$ cat config.mk
export PLATFORM = asap7
export DESIGN_NAME = register_file_mp_flat
export DESIGN_NICKNAME = d
export VERILOG_FILES = /design/src/rtl/register_file_mp_if.sv /design/src/rtl/register_file_mp.sv /design/src/flat_wrapper.sv
export SDC_FILE = /design/constraint.sdc
export NUM_CORES = 2
export LEC_CHECK = 0
export ABC_CLOCK_PERIOD_IN_PS = 630
export BUFFER_PORTS_ARGS = -buffer_cell BUFx2_ASAP7_75t_R
export CAP_MARGIN = 0
export CORE_ASPECT_RATIO = 1.5
export CORE_MARGIN = 1.2
export CORE_UTILIZATION = 45
export CORNER = TC
export CTS_CLUSTER_DIAMETER = 30
export DETAILED_ROUTE_END_ITERATION = 8
export PLACE_DENSITY = 0.7
export SLEW_MARGIN = 0
export SYNTH_ARGS = -nofsm -noshare
export SYNTH_HDL_FRONTEND = slang
export SYNTH_SLANG_ARGS = --single-unit
$ cat constraint.sdc
# times in ps, capacitances in fF
create_clock -name clk -period 630 [get_ports clk]
set_input_delay 31.5 -clock clk [delete_from_list [all_inputs] [get_ports clk]]
set_output_delay 31.5 -clock clk [all_outputs]
set_load 0.5 [all_outputs]
$ cat src/rtl/register_file_mp_if.sv
// ----------------------------------------------------------------------------
// register_file_mp_if
// Bundles the read, write, reservation and status signals of register_file_mp.
//   master : the client (issue/writeback logic); drives addresses, write data,
//            reservations and flush, and receives read data, busy flags and the
//            write-collision flag.
//   slave  : the register file itself.
// Packed multi-port fields: port p occupies [p*W +: W] of each vector.
// ----------------------------------------------------------------------------
interface register_file_mp_if #(
    parameter int XLEN        = 32,
    parameter int ADDR_W      = 5,
    parameter int READ_PORTS  = 2,
    parameter int WRITE_PORTS = 2
);
    logic [READ_PORTS*ADDR_W-1:0]  rdAddr;
    logic [READ_PORTS*XLEN-1:0]    rdData;
    logic [READ_PORTS-1:0]         rdBusy;
    logic [WRITE_PORTS-1:0]        wrEn;
    logic [WRITE_PORTS*ADDR_W-1:0] wrAddr;
    logic [WRITE_PORTS*XLEN-1:0]   wrData;
    logic                          rsvEn;
    logic [ADDR_W-1:0]             rsvAddr;
    logic                          flush;
    logic                          wrCollision;

    modport master (
        output rdAddr, wrEn, wrAddr, wrData, rsvEn, rsvAddr, flush,
        input  rdData, rdBusy, wrCollision
    );

    modport slave (
        input  rdAddr, wrEn, wrAddr, wrData, rsvEn, rsvAddr, flush,
        output rdData, rdBusy, wrCollision
    );
endinterface

$ cat src/rtl/register_file_mp.sv
// ----------------------------------------------------------------------------
// register_file_mp
// Multi-port integer register file with a per-register busy scoreboard.
//   clk    : clock, all state updates on the rising edge
//   resetN : asynchronous active-low reset (clears registers, busy bits and
//            the collision flag)
//   rf     : register_file_mp_if.slave
//            - READ_PORTS combinational read ports (rdAddr -> rdData/rdBusy)
//            - WRITE_PORTS synchronous write ports (wrEn/wrAddr/wrData)
//            - rsvEn/rsvAddr marks a destination busy, flush clears all busy
//            - wrCollision: two write ports hit the same register last cycle
// Register 0 reads as zero and is never busy; out-of-range addresses read as
// zero/not busy and are never written or reserved.
// ----------------------------------------------------------------------------
module register_file_mp #(
    parameter int XLEN        = 32,
    parameter int REG_NUM     = 32,
    parameter int ADDR_W      = 5,
    parameter int READ_PORTS  = 2,
    parameter int WRITE_PORTS = 2,
    parameter int BYPASS      = 1
) (
    input  logic             clk,
    input  logic             resetN,
    register_file_mp_if.slave rf
);

    // Nonzero and inside the implemented register range.
    function automatic logic addrValid(input logic [ADDR_W-1:0] a);
        return (a != '0) && (32'(a) < 32'(REG_NUM));
    endfunction

    logic [XLEN-1:0]    regs [REG_NUM];
    logic [REG_NUM-1:0] busyReg;
    logic [REG_NUM-1:0] busyNext;
    logic               wrCollisionReg;
    logic               collisionNext;

    logic [ADDR_W-1:0]      wrAddrW [WRITE_PORTS];
    logic [XLEN-1:0]        wrDataW [WRITE_PORTS];
    logic [WRITE_PORTS-1:0] wrValid;

    genvar gi;

    // Unpack write ports and qualify each enable with the address check.
    generate
        for (gi = 0; gi < WRITE_PORTS; gi++) begin : gWrPort
            assign wrAddrW[gi] = rf.wrAddr[gi*ADDR_W +: ADDR_W];
            assign wrDataW[gi] = rf.wrData[gi*XLEN +: XLEN];
            assign wrValid[gi] = rf.wrEn[gi] && addrValid(wrAddrW[gi]);
        end
    endgenerate

    // Any pair of valid writes to the same register is a collision.
    always_comb begin
        collisionNext = 1'b0;
        for (int i = 0; i < WRITE_PORTS; i++) begin
            for (int j = i + 1; j < WRITE_PORTS; j++) begin
                if (wrValid[i] && wrValid[j] && (wrAddrW[i] == wrAddrW[j])) begin
                    collisionNext = 1'b1;
                end
            end
        end
    end

    // Scoreboard: flush beats writes, and a new reservation beats both
    // because the newly issued producer supersedes the one being retired.
    always_comb begin
        busyNext = busyReg;
        if (rf.flush) begin
            busyNext = '0;
        end else begin
            for (int w = 0; w < WRITE_PORTS; w++) begin
                if (wrValid[w]) begin
                    busyNext[wrAddrW[w]] = 1'b0;
                end
            end
        end
        if (rf.rsvEn && addrValid(rf.rsvAddr)) begin
            busyNext[rf.rsvAddr] = 1'b1;
        end
        busyNext[0] = 1'b0;
    end

    // State. Ports are walked in ascending order so the highest-index port's
    // assignment lands last and wins a same-address conflict.
    always_ff @(posedge clk or negedge resetN) begin
        if (!resetN) begin
            for (int r = 0; r < REG_NUM; r++) begin
                regs[r] <= '0;
            end
            busyReg        <= '0;
            wrCollisionReg <= 1'b0;
        end else begin
            for (int w = 0; w < WRITE_PORTS; w++) begin
                if (wrValid[w]) begin
                    regs[wrAddrW[w]] <= wrDataW[w];
                end
            end
            busyReg        <= busyNext;
            wrCollisionReg <= collisionNext;
        end
    end

    assign rf.wrCollision = wrCollisionReg;

    // Read ports: array lookup, optionally overridden by a same-cycle write.
    generate
        for (gi = 0; gi < READ_PORTS; gi++) begin : gRdPort
            logic [ADDR_W-1:0] readAddr;
            logic [XLEN-1:0]   readData;
            logic              readBusy;

            assign readAddr = rf.rdAddr[gi*ADDR_W +: ADDR_W];

            always_comb begin
                readData = '0;
                readBusy = 1'b0;
                if (addrValid(readAddr)) begin
                    readData = regs[readAddr];
                    readBusy = busyReg[readAddr];
                end
                if (BYPASS != 0) begin
                    // Ascending scan: the highest matching port is applied last.
                    for (int w = 0; w < WRITE_PORTS; w++) begin
                        if (wrValid[w] && (wrAddrW[w] == readAddr)) begin
                            readData = wrDataW[w];
                            readBusy = 1'b0;
                        end
                    end
                end
            end

            assign rf.rdData[gi*XLEN +: XLEN] = readData;
            assign rf.rdBusy[gi]              = readBusy;
        end
    endgenerate

endmodule

$ cat src/flat_wrapper.sv
// flat-port wrapper written by rule: the top's interface ports become plain ports
module register_file_mp_flat 
#(
    parameter int XLEN        = 32,
    parameter int REG_NUM     = 32,
    parameter int ADDR_W      = 5,
    parameter int READ_PORTS  = 2,
    parameter int WRITE_PORTS = 2,
    parameter int BYPASS      = 1
)
  (clk, resetN, rf_rdAddr, rf_wrEn, rf_wrAddr, rf_wrData, rf_rsvEn, rf_rsvAddr, rf_flush, rf_rdData, rf_rdBusy, rf_wrCollision);
  register_file_mp_if #(.XLEN(XLEN), .ADDR_W(ADDR_W), .READ_PORTS(READ_PORTS), .WRITE_PORTS(WRITE_PORTS)) rf_i ();
  input  logic clk;
  input  logic resetN;
  input wire logic [$bits(rf_i.rdAddr)-1:0] rf_rdAddr;
  input wire logic [$bits(rf_i.wrEn)-1:0] rf_wrEn;
  input wire logic [$bits(rf_i.wrAddr)-1:0] rf_wrAddr;
  input wire logic [$bits(rf_i.wrData)-1:0] rf_wrData;
  input wire logic [$bits(rf_i.rsvEn)-1:0] rf_rsvEn;
  input wire logic [$bits(rf_i.rsvAddr)-1:0] rf_rsvAddr;
  input wire logic [$bits(rf_i.flush)-1:0] rf_flush;
  output wire logic [$bits(rf_i.rdData)-1:0] rf_rdData;
  output wire logic [$bits(rf_i.rdBusy)-1:0] rf_rdBusy;
  output wire logic [$bits(rf_i.wrCollision)-1:0] rf_wrCollision;
  assign rf_i.rdAddr = rf_rdAddr;
  assign rf_i.wrEn = rf_wrEn;
  assign rf_i.wrAddr = rf_wrAddr;
  assign rf_i.wrData = rf_wrData;
  assign rf_i.rsvEn = rf_rsvEn;
  assign rf_i.rsvAddr = rf_rsvAddr;
  assign rf_i.flush = rf_flush;
  assign rf_rdData = rf_i.rdData;
  assign rf_rdBusy = rf_i.rdBusy;
  assign rf_wrCollision = rf_i.wrCollision;
  register_file_mp #(.XLEN(XLEN), .REG_NUM(REG_NUM), .ADDR_W(ADDR_W), .READ_PORTS(READ_PORTS), .WRITE_PORTS(WRITE_PORTS), .BYPASS(BYPASS)) u_core (.clk(clk), .resetN(resetN), .rf(rf_i));
endmodule
Word-level counts from Yosys, hierarchy flattened
Index checks and enable logic that the tools add are counted.
{ "op_classes": {"magnitude_cmp": 14, "n_eq_ne": 5, "n_mux": 42, "bitwise_logic": 9, "reduce_logical": 19} }
{ "ops": {"columns": ["cell", "n"], "rows": [
  ["bitwise mux 1024 bit", 2],
  ["two-way mux 1024 bit", 2],
  ["two-way mux 32 bit", 17],
  ["binary-select mux 32 bit (select 5 bit)", 2],
  ["demux 32 bit (select 5 bit)", 2],
  ["AND 32 bit", 2],
  ["inverter 32 bit", 2],
  ["bitwise OR 32 bit", 1],
  ["< comparator 5 x 6 -> 1 bit (second input constant)", 5],
  ["== test 5 bit", 5],
  ["nonzero test 5 bit", 5],
  ["greater-or-equal comparator 6 bit (second input constant)", 4],
  ["inverter 5 -> 6 bit", 4],
  ["demux 1 bit (select 5 bit)", 3],
  ["greater-or-equal comparator 5 x 1 -> 1 bit (second input constant)", 3],
  ["logical AND 1 bit", 14],
  ["< comparator 6 x 1 -> 1 bit (second input constant)", 2],
  ["two-way mux 1 bit", 12],
  ["binary-select mux 1 bit (select 5 bit)", 2]
]} }
{ "word_totals": {"ff_bits": 1056, "in_bits": 95, "out_inout_bits": 67, "wordCells": 123} }

Depth between registers and ports, before layout
{ "logic_depth": {"ltp_word": 13, "mapped_depth": 10, "ltp_nobuf": 6} }

Least setup slack after synthesis
No wires, ideal clock.
{ "synth_timing": {"path_kind": "input-to-output", "startpoint": "input port rf_rdAddr[1]", "endpoint": "output port rf_rdBusy[0]", "arrival_time_ps": 299.8, "required_ps": 598.5, "slack_ps": 298.7, "stages": 10, "path_buffers": 5, "path_cell_list": "BUFx2 > BUFx2 > BUFx2 > BUFx2 > AND3x1 > OR3x1 > AND3x1 > OR3x1 > OA211x2 > BUFx2"} }
{ "synth_via": {"elab_chain_len": 5, "elab_cells_between_ends": 10, "cone_classes": "eq/ne: 2; mux: 5; reduce/logical: 3"} }
{ "synth_lines": {"columns": ["item", "line_no", "rtl"], "rows": [
  ["start, declared", "flat_wrapper.sv:15", "input wire logic [$bits(rf_i.rdAddr)-1:0] rf_rdAddr;"],
  ["binary-select mux 1 bit (select 5 bit)", "register_file_mp.sv:121", "readBusy = busyReg[readAddr];"],
  ["two-way mux 1 bit (implied by the code)", "register_file_mp.sv:121", null],
  ["two-way mux 1 bit", "register_file_mp.sv:119", "if (addrValid(readAddr)) begin"],
  ["two-way mux 1 bit", "register_file_mp.sv:126", "if (wrValid[w] && (wrAddrW[w] == readAddr)) begin"],
  ["two-way mux 1 bit *", "register_file_mp.sv:126", null],
  ["end, declared", "flat_wrapper.sv:23", "output wire logic [$bits(rf_i.rdBusy)-1:0] rf_rdBusy;"]
]} }
Every way passes the cells marked *; elsewhere a longest branch is shown, timed or not. The select of a mux whose other input is x is not followed.

Worst setup path after layout
{ "layout_timing": {"startpoint": "input port rf_rdAddr[0]", "endpoint": "output port rf_rdData[30]"} }
{ "layout_via": {"elab_chain_len": 7, "elab_cells_between_ends": 12, "cone_classes": "eq/ne: 2; mux: 6; bitwise: 1; reduce/logical: 3"} }
{ "layout_lines": {"columns": ["item", "line_no", "rtl"], "rows": [
  ["inverter 5 -> 6 bit (implied by the code)", "register_file_mp.sv:120", "readData = regs[readAddr];"],
  ["binary-select mux 32 bit (select 5 bit)", "register_file_mp.sv:120", null],
  ["two-way mux 32 bit (implied by the code) (2 in series)", "register_file_mp.sv:120", null],
  ["two-way mux 32 bit", "register_file_mp.sv:119", null],
  ["two-way mux 32 bit", "register_file_mp.sv:126", null],
  ["two-way mux 32 bit *", "register_file_mp.sv:126", null],
  ["end, declared", "flat_wrapper.sv:22", "output wire logic [$bits(rf_i.rdData)-1:0] rf_rdData;"]
]} }
Marked as above.

==> metrics.md <==
| Metric | Value |
|---|---|
| Sequential cell area | `388 µm²` |
| Core Util, Final | `47.5%` |
| Switching Share | `33.5%` |
| Reg-to-Reg Start | `u_core.regs[819]` |
| Antenna fix cells | `0` |
| Critical R2R Capture | `u_core.regs[819]` |
| Hold Buf Count CTS | `86` |
| Worst-skew pair later-pin latency | `107 ps` |
| First-pass GRT wire length | `61700 µm` |
| Slew margin rel. | `-11.7%` |
| Main area contributors after synthesis | `DFFASRHQNx1, OA211x2, AO221x1` |
| Quantity of I/O buffers inserted on ports | `161` |
| Endpoints failing setup | `0` |
| FP Rows | `228` |
| Sequence of cells on the critical path | `BUFx8, INVx4, BUFx10, AO21x1, AOI22x1, AO32x1, OA21x2, AO221x1, BUFx2` |
| Compound-Gate Fraction of Synth Area | `36.0%` |
| Total gr overflow | `0` |
| Power share of the sequential group | `39.1%` |
| Die ar. | `2800 µm²` |
| Synth async-reset ratio | `100%` |
| Failing checks | `max-slew violations` |
| Int Pwr | `5.10 mW` |
| Clock sink count | `1024` |
| Register-to-Register Path Depth | `4` |
| Post-Synthesis Cell Area | `1150 µm²` |
| Req. time, crit path | `599 ps` |
| Status | `complete, but fails checks` |
| Pwr/cell area | `6370 nW/µm²` |
| Area growth, synth to finish | `4.98%` |
| Number of instances in the placed design | `9917` |
| Clock Path Buffers | `3` |
| Final wirelength | `46000 µm` |
| Simple-Gate Fraction of Synth Area | `20.0%` |
| Die Y | `64.2 µm` |
| Synth cell count leaders | `NAND2x1, BUFx2, DFFASRHQNx1` |
| CP max FO | `122` |
| Routed Antenna Nets | `0` |
| Power share of the clock group | `22.6%` |
| CP peak stage delay | `63 ps` |
| Max Clock Freq | `1.80 GHz` |
| Sequential area share after synthesis | `33.8%` |
| Post-synth cell types | `36` |
| Synth area leader | `DFFASRHQNx1` |
| Count leader, synth | `NAND2x1` |
| Worst Hold Path EP | `u_core.regs[851]` |
| Worst Hold Launch | `rf_wrData[51]` |
| CTS Buf Count | `53` |
| Clock Pin Slew Worst Setup and Hold Paths | `21 ps` |
| # nets final | `9584` |
| Placement Cell Area | `1170 µm²` |
| Die width | `43.6 µm` |
| Worst setup EP type | `primary output` |
| Unrepaired setup endpoints after global routing | `no` |
| Max IR drop VDD | `3200 µV` |
| Worst Hold Path Cells | `3` |
| Initial drt markers | `4391` |
| Final worst-path cycle share | `88.4%` |
| Switching power | `2.57 mW` |
| Layout cell share with drive strength beyond 1 | `31.2%` |
| Final instance area | `1200 µm²` |
| Crit path buf inv count | `4` |
| Max Slew Vio Count | `40` |
| Final hold vios | `0` |
| Min-Delay Path Class | `primary input to flop` |
| Non-Filler Instances | `10100` |
| Vias in the first global route | `86500` |
| WP data arrival | `526 ps` |
| Seq cells post-synth | `1024` |
| CTS tree | `built` |
| Worst Clk Skew | `0 ps` |
| Worst hold margin | `16.6 ps` |
| Worst setup SP type | `primary input` |
| Top cell type's share of synthesized area | `33.8%` |
| Top delay family on crit path | `compound AO/OA/AOI/OAI gates` |
| Residual DRC | `0` |
| Syn_area_per_cell | `0.127 µm²` |
| Filler Cell Count | `12800` |
| Slew @ Worst Pin | `358 ps` |
| Adder-Cell Fraction of Synth Area | `0%` |
| DR pass1 iterations | `8` |
| Main synth FF type | `DFFASRHQNx1` |
| Largest net degree at the start of global routing | `150` |
| Largest family of logic cells by synthesized area | `compound AO/OA/AOI/OAI gates` |
| Wl on M2 | `10900 µm` |
| Multi-input gate area | `647 µm²` |
| Period minus WS final | `557 ps` |
| Ys Warns | `1` |
| Gr usage total | `18.7%` |
| Vias | `104000` |
| # IOs | `162` |
| Critical path class | `primary input to primary output` |
| Core Region | `2530 µm²` |
| Post-CTS Setup Bufs | `0` |
| Reg2reg setup slack | `456 ps` |
| Root Driver | `BUFx16f` |
| Initial Util | `45.3%` |
| M3 WL | `21700 µm` |
| M4 wire len | `9270 µm` |
| Final GP Congestion | `0.652` |
| H-tree Lvls | `2` |
| Xor/xnor share of the synthesized area | `0.351%` |
| Post-Syn Instances | `9017` |
| Max Cap Viol | `0` |
| Leak | `815 nW` |
| Comb power frac | `38.3%` |
| Post-DP HPWL | `28200 µm` |
| DR vias/cell | `10.3` |
| Final TNS setup | `0 ps` |
| Slowest cell on crit path | `INVx4` |
| WL per Instance | `4.55 µm` |
==> logic make-up (layout without fill, tap and decap cells) <==
kind of cell,count (synthesis),count (layout)
compound gates,3562,3562
xor+xnor,25,25
buf+inv,1810,1301
flops,1024,1024
other cells,1,1024
simple gates,2595,2595
==> placed cells by master, fill, tap and decap left out, types with 2 or more instances in the layout <==
cell	synthesis	layout
BUFx8	0	15
AND4x1	8	8
OAI21x1	3	3
INVx4	0	9
NAND2x1	1102	1102
AOI22x1	74	74
BUFx10	0	29
AND3x1	136	136
OR4x1	50	50
AOI211x1	2	2
OA211x2	950	950
AOI21x1	104	104
INVx2	0	6
BUFx2	1074	246
AOI221x1	77	77
AO221x1	676	676
BUFx24	0	52
INVx3	0	7
BUFx6f	5	67
OR2x2	17	17
TIEHIx1	1	1024
BUFx3	20	157
INVx5	0	2
AND5x1	11	11
OR5x1	21	21
XNOR2x2	19	19
BUFx16f	0	5
OR3x1	140	140
OA33x2	13	13
AO32x1	71	71
NOR3x2	2	2
AO22x1	30	30
NOR2x1	656	656
AND2x2	449	449
AO21x1	639	638
XOR2x2	5	5
OA222x2	5	5
OA21x2	918	918
DFFASRHQNx1	1024	1024
INVx1	711	703
==> how the worst max path moves through the flow <==
stage	to	slack, ps	depth (start not counted)	start
2_1_floorplan	rf_rdBusy[0]	299	10	rf_rdAddr[1]
3_3_place_gp	rf_rdData[31]	115	8	rf_rdAddr[0]
3_5_place_dp	rf_rdData[31]	123	8	rf_rdAddr[0]
4_1_cts	rf_rdData[31]	119	8	rf_rdAddr[0]
5_1_grt	rf_rdData[30]	94	9	rf_rdAddr[0]
6_report	rf_rdData[30]	73	9	rf_rdAddr[0]
==> final cells by class <==
class	instances	area share (%)
clock buffer	78	2.26
clock inverter	19	0.161
inverter	711	2.60
multi-input combinational	6182	53.7
sequential	1024	32.2
tap	571	1.38
tie	1024	3.72
timing repair buffer	493	3.91
==> metrics by stage <==
step           power [mW]  setup WS, ps
3_3_place_gp         5.83           115
3_5_place_dp         5.87           123
5_1_grt              7.80          93.7
2_1_floorplan        5.42           299
4_1_cts              7.57           119
6_report             7.66          73.0
==> power by group through the flow <==
| stage | Clock, mW | Sequential (mW) | Combinational, mW |
|---|---|---|---|
| after floorplan | 0 | 2.94 | 2.48 |
| after global placement | 0 | 3.01 | 2.82 |
| after detailed placement | 0 | 3.02 | 2.85 |
| after CTS | 1.71 | 2.98 | 2.88 |
| after global routing | 1.77 | 3.02 | 3.02 |
| final | 1.73 | 3.00 | 2.94 |
==> registers in the layout, indices dropped and copies added (netlist names) <==
signal and flops:
u_core.busyReg 31, u_core.rf.wrCollision 1, u_core.regs 992
==> routing by layer <==
| layer | track usage (%) | share of wire [%] | vias to the layer above |
|---|---|---|---|
| M7 | 0.488 | 0.32 | - |
| M6 | 0.0287 | 0.21 | 28 |
| M5 | 9.28 | 8.5 | 125 |
| M4 | 8.33 | 20 | 2228 |
| M3 | 37.9 | 47 | 13700 |
| M2 | 36.1 | 24 | 56000 |
| M1 | - | - | 32000 |
==> worst reg2reg max path, stage by stage, from the launching register on <==
cell and delay [ps]:
DFFASRHQNx1 61, INVx1 18, AO21x1 29, OA211x2 38, AO21x1 24
Note: power is estimated with default switching activity, not from simulation.
